[src/rtl/mem_dcache_access_pkg.sv]
// Shared types for the MEM-stage Dcache initiator.
// State encoding, access width codes, alignment helper.
package mem_dcache_access_pkg;

  typedef enum logic [2:0] {
    S_IDLE   = 3'd0,
    S_REQ    = 3'd1,
    S_WAIT_R = 3'd2,
    S_DRAIN  = 3'd3,
    S_HOLD   = 3'd4
  } dc_state_e;

  localparam logic [1:0] W_NONE = 2'b00;
  localparam logic [1:0] W_BYTE = 2'b01;
  localparam logic [1:0] W_HALF = 2'b10;
  localparam logic [1:0] W_WORD = 2'b11;

  // Natural alignment of an access; width none never passes.
  function automatic logic width_ok(
    input logic [1:0] w,
    input logic [1:0] off
  );
    case (w)
      W_BYTE:  width_ok = 1'b1;
      W_HALF:  width_ok = ~off[0];
      W_WORD:  width_ok = (off == 2'b00);
      default: width_ok = 1'b0;
    endcase
  endfunction

endpackage

[src/rtl/mem_dcache_access_lane.sv]
// Byte-lane steering between the pipeline and the Dcache word bus.
// Store strobes/replication and load right-alignment.
module mem_lane_align
  import mem_dcache_access_pkg::*;
(
  input  logic [1:0]  i_width,
  input  logic [1:0]  i_off,
  input  logic [31:0] i_wdata,
  input  logic [31:0] i_rdata,
  output logic [3:0]  o_wstrb,
  output logic [31:0] o_wdata,
  output logic [31:0] o_rdata
);

  // Strobe and lane replication by access width.
  always_comb begin
    o_wstrb = 4'b0000;
    o_wdata = 32'h0;
    case (i_width)
      W_BYTE: begin
        o_wstrb = 4'b0001 << i_off;
        o_wdata = {4{i_wdata[7:0]}};
      end
      W_HALF: begin
        o_wstrb = 4'b0011 << i_off;
        o_wdata = {2{i_wdata[15:0]}};
      end
      W_WORD: begin
        o_wstrb = 4'b1111;
        o_wdata = i_wdata;
      end
      default: begin
        o_wstrb = 4'b0000;
        o_wdata = 32'h0;
      end
    endcase
  end

  assign o_rdata = i_rdata >> {i_off, 3'b000};

endmodule

[src/rtl/mem_dcache_access.sv]
// MEM-stage initiator toward the Dcache.
// Issues loads/stores, aligns load data, raises stall to flow control.
module mem_dcache_access
  import mem_dcache_access_pkg::*;
#(
  parameter int unsigned TIMEOUT = 255
) (
  input  logic        clk,
  input  logic        rst,
  input  logic        exmem_valid_i,
  input  logic        exmem_mtype_i,
  input  logic        exmem_store_i,
  input  logic [1:0]  exmem_width_i,
  input  logic [31:0] exmem_addr_i,
  input  logic [31:0] exmem_wdata_i,
  output logic        mem_dc_req_o,
  output logic        mem_dc_we_o,
  output logic [31:0] mem_dc_addr_o,
  output logic [31:0] mem_dc_wdata_o,
  output logic [3:0]  mem_dc_wstrb_o,
  input  logic        dc_ready_i,
  input  logic        dc_rvalid_i,
  input  logic [31:0] dc_rdata_i,
  output logic [31:0] mem_dcache_data_o,
  output logic        mem_dcache_data_valid_o,
  output logic        mem_stall_req_o,
  output logic        mem_misalign_o,
  output logic        mem_timeout_o,
  input  logic        fc_flush_mem_i,
  input  logic        fc_bk_mem_i
);

  localparam int unsigned CW =
    (TIMEOUT < 2) ? 1 : $clog2(TIMEOUT + 1);

  dc_state_e   r_state;
  dc_state_e   w_next;
  logic [31:0] r_addr;
  logic [31:0] r_wdata;
  logic [1:0]  r_width;
  logic        r_store;
  logic [CW-1:0] r_cnt;
  logic [31:0] r_data;
  logic        r_valid;

  logic        w_go;
  logic        w_flush;
  logic        w_mem;
  logic        w_ok;
  logic        w_idle;
  logic        w_accept;
  logic        w_misal;
  logic        w_active;
  logic        w_tmo;
  logic        w_drop;
  logic        w_req;
  logic        w_cap;
  logic        w_hold;
  logic [3:0]  w_wstrb;
  logic [31:0] w_wdata;
  logic [31:0] w_ld_data;

  // Back-and-keep outranks flush.
  assign w_go     = ~rst;
  assign w_flush  = fc_flush_mem_i & ~fc_bk_mem_i;
  assign w_mem    = exmem_valid_i & exmem_mtype_i
                  & ~fc_flush_mem_i & ~fc_bk_mem_i;
  assign w_ok     = width_ok(exmem_width_i, exmem_addr_i[1:0]);
  assign w_idle   = (r_state == S_IDLE);
  assign w_accept = w_go & w_idle & w_mem & w_ok;
  assign w_misal  = w_go & w_idle & w_mem & ~w_ok;
  assign w_active = (r_state == S_REQ) | (r_state == S_WAIT_R)
                  | (r_state == S_DRAIN);
  assign w_tmo    = w_go & w_active & (TIMEOUT != 0)
                  & (32'(r_cnt) == TIMEOUT - 1);
  assign w_drop   = (r_state == S_REQ) & w_flush & ~dc_ready_i;
  assign w_req    = w_go & (r_state == S_REQ) & ~w_tmo & ~w_drop;
  assign w_cap    = w_go & (r_state == S_WAIT_R) & dc_rvalid_i
                  & ~w_flush & ~w_tmo;
  assign w_hold   = r_valid & fc_bk_mem_i;

  mem_lane_align u_lane (
    .i_width (r_width),
    .i_off   (r_addr[1:0]),
    .i_wdata (r_wdata),
    .i_rdata (dc_rdata_i),
    .o_wstrb (w_wstrb),
    .o_wdata (w_wdata),
    .o_rdata (w_ld_data)
  );

  // State register.
  always_ff @(posedge clk) begin
    if (rst) r_state <= S_IDLE;
    else     r_state <= w_next;
  end

  // Next-state logic; watchdog abort overrides everything.
  always_comb begin
    w_next = r_state;
    if (w_tmo) begin
      w_next = S_IDLE;
    end else begin
      unique case (r_state)
        S_IDLE: begin
          if (w_hold)        w_next = S_HOLD;
          else if (w_accept) w_next = S_REQ;
        end
        S_REQ: begin
          if (w_drop)
            w_next = S_IDLE;
          else if (dc_ready_i)
            w_next = r_store ? S_IDLE
                   : (w_flush ? S_DRAIN : S_WAIT_R);
        end
        S_WAIT_R: begin
          if (w_flush)
            w_next = dc_rvalid_i ? S_IDLE : S_DRAIN;
          else if (dc_rvalid_i)
            w_next = fc_bk_mem_i ? S_HOLD : S_IDLE;
        end
        S_DRAIN: begin
          if (dc_rvalid_i) w_next = S_IDLE;
        end
        S_HOLD: begin
          if (!fc_bk_mem_i) w_next = S_IDLE;
        end
        default: w_next = S_IDLE;
      endcase
    end
  end

  // Capture the accepted instruction for the whole transaction.
  always_ff @(posedge clk) begin
    if (rst) begin
      r_addr  <= 32'h0;
      r_wdata <= 32'h0;
      r_width <= W_NONE;
      r_store <= 1'b0;
    end else if (w_accept) begin
      r_addr  <= exmem_addr_i;
      r_wdata <= exmem_wdata_i;
      r_width <= exmem_width_i;
      r_store <= exmem_store_i;
    end
  end

  // Watchdog: restarts per access, runs while a request is outstanding.
  always_ff @(posedge clk) begin
    if (rst)           r_cnt <= '0;
    else if (w_accept) r_cnt <= '0;
    else if (w_active) r_cnt <= r_cnt + CW'(1);
  end

  // Load result: one-cycle valid, held only under back-and-keep.
  always_ff @(posedge clk) begin
    if (rst) begin
      r_data  <= 32'h0;
      r_valid <= 1'b0;
    end else if (w_cap) begin
      r_data  <= w_ld_data;
      r_valid <= 1'b1;
    end else if (!w_hold) begin
      r_data  <= 32'h0;
      r_valid <= 1'b0;
    end
  end

  // Outputs; bus fields are zero whenever no request is driven.
  always_comb begin
    mem_dc_req_o            = w_req;
    mem_dc_we_o             = w_req & r_store;
    mem_dc_addr_o           = w_req ? {r_addr[31:2], 2'b00} : 32'h0;
    mem_dc_wdata_o          = w_req ? w_wdata : 32'h0;
    mem_dc_wstrb_o          = w_req ? w_wstrb : 4'b0000;
    mem_dcache_data_o       = r_data;
    mem_dcache_data_valid_o = r_valid;
    mem_stall_req_o         = w_accept
                            | (w_go & w_active & ~w_tmo & ~w_drop);
    mem_misalign_o          = w_misal;
    mem_timeout_o           = w_tmo;
  end

endmodule
[config.mk]
export PLATFORM = ihp-sg13g2
export DESIGN_NAME = mem_dcache_access
export DESIGN_NICKNAME = d
export VERILOG_FILES = /design/src/rtl/mem_dcache_access_pkg.sv /design/src/rtl/mem_dcache_access_lane.sv /design/src/rtl/mem_dcache_access.sv
export SDC_FILE = /design/constraint.sdc
export NUM_CORES = 1
export LEC_CHECK = 0
export BUFFER_PORTS_ARGS = -buffer_cell sg13g2_buf_2
export CAP_MARGIN = 20
export CORE_UTILIZATION = 30
export DETAILED_ROUTE_END_ITERATION = 8
export PLACE_DENSITY = 0.56
export SLEW_MARGIN = 30
export SYNTH_ARGS = -nofsm -noshare
export SYNTH_HDL_FRONTEND = slang
export SYNTH_SLANG_ARGS = --single-unit
[constraint.sdc]
create_clock -name clk -period 1.1 [get_ports clk]
set_input_delay 0.11 -clock clk [delete_from_list [all_inputs] [get_ports clk]]
set_output_delay 0.11 -clock clk [all_outputs]
set_load 0.02 [all_outputs]
==> impl_metrics.tcl, run 1 <==
set metrics [dict create \
    grt_antenna_before_repair 0 \
    worst-setup-path-type "reg2out" \
    p_sw_w 0.00189 \
    worstMarginPinSlew_ns 0.254 \
    p_comb_share_pct 13.0 \
    rows 51 \
    vias_per_cell 5.26 \
    synth_top_flop_cell "dfrbpq_1" \
    outcome "finished, violations left" \
    initial_utilization_pct 30.8 \
    fin_setup_tns_ns -51.30 \
    metal4_wirelength_um 556 \
    die_x_um 232 \
    metal3WireLength_um 15100 \
    period_needed_ns 1.55 \
    power.density_nw_per_um2 517 \
    grt_start_max_net_pins 17 \
    vias 6868 \
    syn-instance-count 778 \
    syn2layout_area_growth_pct 74.1 \
    drtAntennaViolNets 0 \
    crit_required_ns 0.99 \
    numClockSinks 111 \
    min_path_cells 3 \
    wl_metal2_um 19100 \
    drt-initial-drc-count 277 \
    cts-root-buf "buf_8" \
    finalSetupViolCount 182 \
    start_kind "flop" \
    synth_top_cells_by_area "dfrbpq_1, a21oi_1, nand2_1" \
    yosysSeqAreaShare_pct 46.6 \
    num-nets-final 1400 \
    dieArea_um2 54000 \
    leakagePower_nw 1310 \
    cts_tree "built" \
    rsz0062_at_grt "yes" \
    wl_per_cell_um 26.6 \
    rr_worst_depth 10 \
    clock_power_share_pct 34.0 \
    path_max_fanout 6 \
    cp.arrival_ns 1.44 \
    gp_congestion 0.569 \
    ys_warn_count 1 \
    ioPinCount 213 \
    grt_pass1_wl_um 51300 \
    clock-skew-final_ns 0.0151 \
    finalMaxSlewViolations 0 \
    tap_cells 0 \
    hp-start "exmem_width_i[1]" \
    syn_area_um2 11700 \
    report.final.hold_viol_count 0 \
    path_clk_slew_ns 0.03 \
    mostFrequentLayoutCells "buf_2, buf_1, tiehi" \
    worstReg2RegEnd "mem_dcache_data_o[2]$_SDFFE_PP0P_" \
    slew_headroom_pct 89.9 \
    seqPwrFrac_pct 53.0 \
    violations "fanout limit, setup timing" \
    min_path_type "in2reg" \
    grt_usage_pct 8.28 \
    hold_end "r_width[1]$_SDFFE_PP0P_" \
    final_common_cell "buf_2" \
    worst_slack_ns -0.454 \
    reg2reg_from "r_cnt[6]$_SDFFE_PP0P_" \
    antennaDiodeCount 0 \
    fanout_violations 1 \
    nFillCells 2064 \
    ff2ff_setup_slack_ns -0.33 \
    cts_max_path_buffers 2 \
    maxCapViolCount 0 \
    yosysTopAreaCell "dfrbpq_1" \
    synth_top_area_share_pct 46.6 \
    swShare_pct 18.0 \
    hpwlAfterDp_um 25700 \
    grt_pass1_vias 7197 \
    cp-startpoint "r_cnt[6]$_SDFFE_PP0P_" \
    internal_power_w 0.00862 \
    routed_wirelength_um 34700 \
    drc_errors 0 \
    syn_avg_cell_area_um2 15.0 \
    coreArea_um2 37900 \
    grt_overflow 0 \
    irDropWorstVdd_v 0.00657 \
    die_y_um 232 \
    io_buffers 210 \
    preCtsSetupSlack_ns -0.421 \
    h-tree-depth 4 \
    clock_latency_ns 0.31 \
    ys_seq_elements 111 \
    drive_gt1_share_pct 41.7 \
    ys_types 30 \
    endpoint_kind "output port" \
    firstDrtPassIters 4 \
    period_share_pct 141 \
    numCtsBuffers 17 \
    fmax_mhz 644 \
]
-- sequential cells by signal, indices dropped and copies added (netlist names) --
name and cells:
mem_dcache_data_valid_o 1, r_wdata 32, mem_dcache_data_o 32, r_store 1
r_width 2, r_addr 32, r_state 3, r_cnt 8
-- metrics by stage --
stage               cell area [um2]  hold WS, ns  cells  total power (W)  utilization [%]
floorplan                     12700        0.216    889          0.00617                -
global placement              15500        0.282   1185          0.00650             40.9
detailed placement            15500        0.284   1187          0.00649             40.9
CTS                           19100    0.0000427   1294           0.0104             50.2
global route                  20300      0.00109   1306           0.0109             53.6
finish                        20300       0.0201   1306           0.0105             53.6
-- Yosys cell counts, types with 9 or more instances --
cell      instances
o21ai_1          16
buf_2            10
mux2_1           19
buf_8            12
buf_1            41
nor2_1           28
nor2b_1          22
nand3_1          45
inv_1             9
nor3_1           12
a21oi_1         139
dfrbpq_1        111
nand4_1          18
a21o_1           12
nand2_1         156
buf_4            12
and2_1           59
a22oi_1          25
-- power groups by stage --
stage / Sequential (W) / Clock (W) / Combinational (W)
global route: 0.00557 / 0.00383 / 0.00147
finish: 0.00557 / 0.00358 / 0.00136
CTS: 0.00557 / 0.00366 / 0.00120
detailed placement: 0.00563 / 0 / 0.000866
floorplan: 0.00562 / 0 / 0.000550
global placement: 0.00563 / 0 / 0.000870
-- area by class of cell --
class                           instances  area, um2  share of cell area (%)
Sequential cell                       111       5450                    26.8
Clock buffer                           31        851                    4.18
Timing Repair Buffer                  460       6950                    34.2
Inverter                                9       61.7                   0.303
Multi-Input combinational cell        581       6190                    30.5
Tie cell                              113        820                    4.03
Clock inverter                          1       5.44                  0.0268
-- cells by family after synthesis --
kind of cell / after synthesis / share of synthesized area [%]
buffers and inverters: 84 / 7.66
xor gates and xnor gates: 8 / 0.994
other: 2 / 0.124
and+or+nand+nor: 362 / 26.0
DFF: 111 / 46.6
AOI/OAI and AO/OA: 192 / 15.7
muxes: 19 / 2.95
-- how the worst max path moves through the flow --
stage          cells after the start                                 end
2_1_floorplan                      7  mem_dcache_data_o[12]$_SDFFE_PP0P_
3_3_place_gp                       7                   mem_dc_wdata_o[6]
3_5_place_dp                       9   mem_dcache_data_o[0]$_SDFFE_PP0P_
4_1_cts                            8                   mem_dc_addr_o[12]
5_1_grt                            8                   mem_dc_wdata_o[3]
6_report                           9                  mem_dc_wdata_o[23]
-- layer usage --
layer	GRT usage [%]	vias up	share of wire, %
Metal5	0	-	0
Metal3	13.3	84	43
Metal2	20.5	3122	55
Metal1	-	3662	-
Metal4	0.105	0	1.6
-- critical path, stage by stage, from the launching register on --
cell and delay, ns:
dfrbpq_1 0.18, nand4_1 0.17, nor4_2 0.22, a21oi_2 0.10, nand2_2 0.09, buf_2 0.10, buf_8 0.08, buf_16 0.07
nor2_2 0.04, buf_8 0.09
-- repair_timing --
item,CTS,global route
pin swaps,62,50
gates resized for setup,171,151
endpoints found under the hold margin,63,3
hold buffers,63,3
endpoints found under the setup margin,182,182
setup buffers,50,12
gates cloned,0,0
Note: power is estimated with default switching activity, not from simulation.
==> run 2, diff against run 1 <==
ABC_AREA = 1   (was default)
CTS_BUF_LIST = sg13g2_buf_8   (was default)
==> run 2 against run 1 <==
The run still ends with fanout limit, setup timing unresolved. Fmax grew 9.7%. Global-route usage is 0.52 points lower. Synthesized cell count is 0.90% lower. Core utilization is 5.0 points lower. Sequential power grew 2%. Via count decreased by 8.0%. Critical path depth is 3 higher. Critical endpoint is now mem_dc_addr_o[3].
==> impl_metrics.tcl, run 2 <==
set metrics [dict create \
    die_x_um 227 \
    drt-initial-drc-count 313 \
    ff2ff_setup_slack_ns -0.26 \
    ys_seq_elements 111 \
    hpwlAfterDp_um 24600 \
    die_y_um 227 \
    rows 50 \
    worst-setup-path-type "reg2out" \
    cp-startpoint "r_state[1]$_SDFFE_PP0P_" \
    grt_usage_pct 7.76 \
    grt_start_max_net_pins 17 \
    crit_required_ns 0.99 \
    firstDrtPassIters 4 \
    tap_cells 0 \
    final_common_cell "buf_2" \
    path_max_fanout 8 \
    syn_area_um2 11100 \
    cts_max_path_buffers 2 \
    numCtsBuffers 17 \
    min_path_type "in2reg" \
    rsz0062_at_grt "yes" \
    leakagePower_nw 1290 \
    dieArea_um2 51700 \
    ioPinCount 213 \
    grt_antenna_before_repair 0 \
    initial_utilization_pct 30.6 \
    cts-root-buf "buf_8" \
    mostFrequentLayoutCells "buf_2, inv_1, tiehi" \
    yosysSeqAreaShare_pct 49.0 \
    outcome "finished, violations left" \
    numClockSinks 111 \
    worstMarginPinSlew_ns 0.269 \
    cts_tree "built" \
    ys_warn_count 1 \
    vias 6318 \
    finalMaxSlewViolations 0 \
    metal4_wirelength_um 412 \
    synth_top_area_share_pct 49.0 \
    syn-instance-count 771 \
    violations "fanout limit, setup timing" \
    path_clk_slew_ns 0.04 \
    ys_top_cells_by_count "a21oi_1, dfrbpq_1, inv_1" \
    wl_metal2_um 15400 \
    reg2reg_from "r_cnt[7]$_SDFFE_PP0P_" \
    grt_pass1_wl_um 45600 \
    worstReg2RegEnd "r_state[2]$_SDFFE_PP0P_" \
    ys_types 29 \
    period_share_pct 129 \
    io_buffers 210 \
    grt_pass1_vias 6732 \
    yosysMostFrequentCell "a21oi_1" \
    dr.max_layer_used "Metal5" \
    fin_util_pct 48.6 \
    synth_top_cells_by_area "dfrbpq_1, a21oi_1, o21ai_1" \
    power.density_nw_per_um2 534 \
    clock-skew-final_ns 0.0112 \
    wl_per_cell_um 24.6 \
    fanout_violations 1 \
    metal3WireLength_um 14900 \
    worst_slack_ns -0.316 \
    maxCapViolCount 0 \
    report.final.hold_viol_count 0 \
    clock_latency_ns 0.24 \
    period_needed_ns 1.42 \
    drtAntennaViolNets 0 \
    h-tree-depth 4 \
    drive_gt1_share_pct 35.1 \
    antennaDiodeCount 0 \
    grt_overflow 0 \
    synth_top_flop_cell "dfrbpq_1" \
    preCtsSetupSlack_ns -0.118 \
    finalSetupViolCount 180 \
    cp.arrival_ns 1.31 \
    slew_headroom_pct 89.3 \
    drc_errors 0 \
    hold_buffers 0 \
    coreArea_um2 36300 \
    start_kind "flop" \
    crit_path_end "mem_dc_addr_o[3]" \
    fmax_mhz 706 \
    gp_congestion 0.589 \
    syn2layout_area_growth_pct 59.0 \
    num-nets-final 1342 \
    routed_wirelength_um 30700 \
    irDropWorstVdd_v 0.0110 \
    yosysTopAreaCell "dfrbpq_1" \
    nFillCells 2177 \
    syn_avg_cell_area_um2 14.4 \
    vias_per_cell 5.06 \
    rr_worst_depth 17 \
    endpoint_kind "output port" \
]
[run 2: metrics by stage]
| stage | hold WS (ns) | total power [W] | cell area [um2] | instances | TNS (ns) |
|---|---|---|---|---|---|
| after floorplan | 0.231 | 0.00637 | 12200 | 882 | -1.95 |
| after global placement | 0.278 | 0.00687 | 15000 | 1188 | -7.61 |
| after detailed placement | 0.279 | 0.00687 | 15000 | 1188 | -11.22 |
| after CTS | 0.0402 | 0.00938 | 17200 | 1246 | -36.01 |
| after global routing | 0.0301 | 0.00976 | 17600 | 1248 | -53.68 |
| final | 0.0662 | 0.00942 | 17600 | 1248 | -33.39 |
[run 2: worst min-delay path by stage]
stage,slack [ns],endpoint,depth (start not counted),startpoint
global route,0.03,r_wdata[20]$_SDFFE_PP0P_,3,exmem_wdata_i[20]
CTS,0.04,r_wdata[6]$_SDFFE_PP0P_,3,exmem_wdata_i[6]
floorplan,0.23,mem_dcache_data_valid_o$_SDFFE_PP0P_,2,fc_bk_mem_i
global placement,0.28,r_wdata[17]$_SDFFE_PP0P_,2,r_wdata[17]$_SDFFE_PP0P_
detailed placement,0.28,r_wdata[17]$_SDFFE_PP0P_,2,r_wdata[17]$_SDFFE_PP0P_
finish,0.07,r_wdata[7]$_SDFFE_PP0P_,3,exmem_wdata_i[7]
[run 2: critical path, stage by stage (launching register included)]
cell,delay [ns]
dfrbpq_2,0.19
nor2_2,0.07
nor2_2,0.05
nand2_2,0.04
nor2_2,0.04
nor2_2,0.08
inv_2,0.04
nor2_2,0.10
inv_4,0.10
buf_16,0.11
buf_2,0.09
nor2_2,0.06
buf_2,0.11
[run 2: kinds of logic after synthesis]
family          synth area share, %
compound gates                 20.3
xor+xnor                      0.393
buf+inv                        11.0
flops                          49.0
other cells                   0.131
simple gates                   19.1
[run 2: repair_timing]
| action | CTS | global route |
|---|---|---|
| endpoints found under the setup margin | 176 | 182 |
| setup buffers | 36 | 8 |
| pin swaps | 31 | 23 |
| gates resized for setup | 134 | 52 |
[run 2: per-layer routing]
metal   GRT usage [%]  up-vias
Metal5              0        -
Metal4              0        4
Metal3           13.5       59
Metal2           17.9     2794
Metal1              -     3461
[run 2: power breakdown]
part | switching, W | internal, W
clock | 0.00106 | 0.00117
sequential | 0.0000466 | 0.00562
combinational | 0.000749 | 0.000768
[run 2: final cells by class]
type / count / area, um2 / area share [%]
repair buffers: 391 / 5530 / 31.4
flip-flops and latches: 111 / 5450 / 30.9
multi-input cells: 499 / 4780 / 27.1
tie cells: 113 / 820 / 4.65
inverters: 102 / 568 / 3.22
clock buffers: 17 / 401 / 2.27
clock inverters: 15 / 81.6 / 0.463
==> run 3, diff against run 2 <==
ABC_AREA = default   (was 1)
==> run 3 against run 2 <==
The flow still finishes with violations (fanout limit, setup timing). First-iteration DRC count shrank 11%. Global-route usage rose by 0.099 points. Clock skew rose by 0.0017 ns. Largest cell class is now multi-input gates. Largest power group unchanged.
==> impl_metrics.tcl, run 3 (synthesis results as in run 1) <==
set metrics [dict create \
    drive_gt1_share_pct 42.7 \
    path_max_fanout 8 \
    num-nets-final 1366 \
    clock-skew-final_ns 0.0129 \
    wl_per_cell_um 26.0 \
    die_x_um 232 \
    firstDrtPassIters 4 \
    rsz0062_at_grt "yes" \
    drtAntennaViolNets 0 \
    dieArea_um2 54000 \
    antennaDiodeCount 0 \
    routed_wirelength_um 33100 \
    initial_utilization_pct 30.8 \
    grt_start_max_net_pins 17 \
    place_inst 1187 \
    maxCapViolCount 0 \
    period_needed_ns 1.49 \
    fin_cells 1272 \
    io_buffers 210 \
    tap_cells 0 \
    irDropWorstVdd_v 0.00779 \
    worst_slack_ns -0.385 \
    grt_usage_pct 7.86 \
    path_clk_slew_ns 0.04 \
    cp.arrival_ns 1.38 \
    min_path_type "in2reg" \
    crit_required_ns 0.99 \
    h-tree-depth 4 \
    coreArea_um2 37900 \
    ioPinCount 213 \
    period_share_pct 135 \
    nFillCells 2178 \
    cts_max_path_buffers 2 \
    fmax_mhz 673 \
    hpwlAfterDp_um 25700 \
    rows 51 \
    worstMarginPinSlew_ns 0.255 \
    worst-setup-path-type "reg2out" \
    critical-path-max-stage-delay_ns 0.22 \
    grt_pass1_wl_um 48800 \
    syn2layout_area_growth_pct 63.8 \
    outcome "finished, violations left" \
    slew_headroom_pct 89.8 \
    violations "fanout limit, setup timing" \
    cpLargestDelayFamily "simple AND/OR/NAND/NOR gates" \
    final_common_cell "buf_2" \
    mostFrequentLayoutCells "buf_2, tiehi, dfrbpq_1" \
    finalMaxSlewViolations 0 \
    seq_area_um2 5450 \
    holdWs_ns 0.0369 \
    grt_antenna_before_repair 0 \
    crit_slowest_cell "nor4_2" \
    numClockSinks 111 \
    path_buf_inv 3 \
    multi_input_area_um2 6190 \
    numCtsBuffers 17 \
    power.density_nw_per_um2 472 \
    endpoint_kind "output port" \
    drt-initial-drc-count 280 \
    start_kind "flop" \
    fanout_violations 1 \
    clock_latency_ns 0.24 \
    gp_congestion 0.569 \
    cts_tree "built" \
    finalSetupViolCount 182 \
    vias 6649 \
    grt_pass1_vias 6945 \
    report.final.hold_viol_count 0 \
    leakagePower_nw 1340 \
    cp_cell_sequence "nand4_1, nor4_2, buf_2, a21o_1, nor4_2, buf_8, and2_2, buf_8" \
    vias_per_cell 5.23 \
    cts-root-buf "buf_8" \
    drc_errors 0 \
    die_y_um 232 \
    grt_overflow 0 \
]
[run 3: area by class of cell]
| cell class | instances | area share (%) |
|---|---|---|
| Clock buffer | 17 | 2.10 |
| Clock inverter | 15 | 0.427 |
| Inverter | 9 | 0.323 |
| Multi-Input combinational cell | 581 | 32.4 |
| Sequential cell | 111 | 28.5 |
| Tie cell | 113 | 4.29 |
| Timing Repair Buffer | 426 | 32.0 |
[run 3: worst paths after layout]
kind / start / end / cells after the start / slack (ns)
worst max-delay path: r_cnt[6]$_SDFFE_PP0P_ / mem_dc_wdata_o[3] / 8 / -0.39
worst min-delay path: exmem_wdata_i[1] / r_wdata[1]$_SDFFE_PP0P_ / 3 / 0.04
worst max register to register: r_cnt[6]$_SDFFE_PP0P_ / mem_dcache_data_o[2]$_SDFFE_PP0P_ / 10 / -0.34
worst min register to register: r_addr[31]$_SDFFE_PP0P_ / r_addr[31]$_SDFFE_PP0P_ / 2 / 0.30
[run 3: repair_timing]
action / CTS / global route
setup buffers: 21 / 14
hold buffers: 5 / 26
resized for setup: 158 / 143
setup endpoints to repair: 182 / 182
gates cloned: 0 / 0
hold endpoints to repair: 5 / 26
pin swaps: 51 / 80
[run 3: worst min-delay path, delay by kind of cell]
kind / cells / cell delay [ns]
buffers and inverters: 1 / 0.06
AO/OA/AOI/OAI: 1 / 0.04
AND/OR/NAND/NOR: 1 / 0.03
[run 3: routing by layer]
metal   wire length (um)  share of wire [%]  up-vias  global-route usage (%)
Metal5                 0                  0        -                       0
Metal4               376                1.1        0                  0.0323
Metal3             14900                 45       59                    13.2
Metal2             17800                 54     3001                    18.8
Metal1                 -                  -     3589                       -
[run 3: power breakdown]
part | internal [W] | total (W) | switching, W
Clock | 0.00117 | 0.00225 | 0.00108
Combinational | 0.000638 | 0.00121 | 0.000574
Sequential | 0.00554 | 0.00557 | 0.0000313
Total | 0.00735 | 0.00903 | 0.00169
[run 3: per-stage QoR]
| stage | setup TNS, ns | setup slack, ns | total power [W] | utilization (%) | cell area (um2) |
|---|---|---|---|---|---|
| after global placement | -22.04 | -0.230 | 0.00650 | 40.9 | 15500 |
| final | -44.53 | -0.385 | 0.00903 | 50.4 | 19100 |
| after floorplan | -5.80 | -0.105 | 0.00617 | - | 12700 |
| after detailed placement | -26.98 | -0.421 | 0.00649 | 40.9 | 15500 |
| after CTS | -48.15 | -0.426 | 0.00896 | 46.6 | 17700 |
| after global routing | -65.29 | -0.527 | 0.00935 | 50.4 | 19100 |
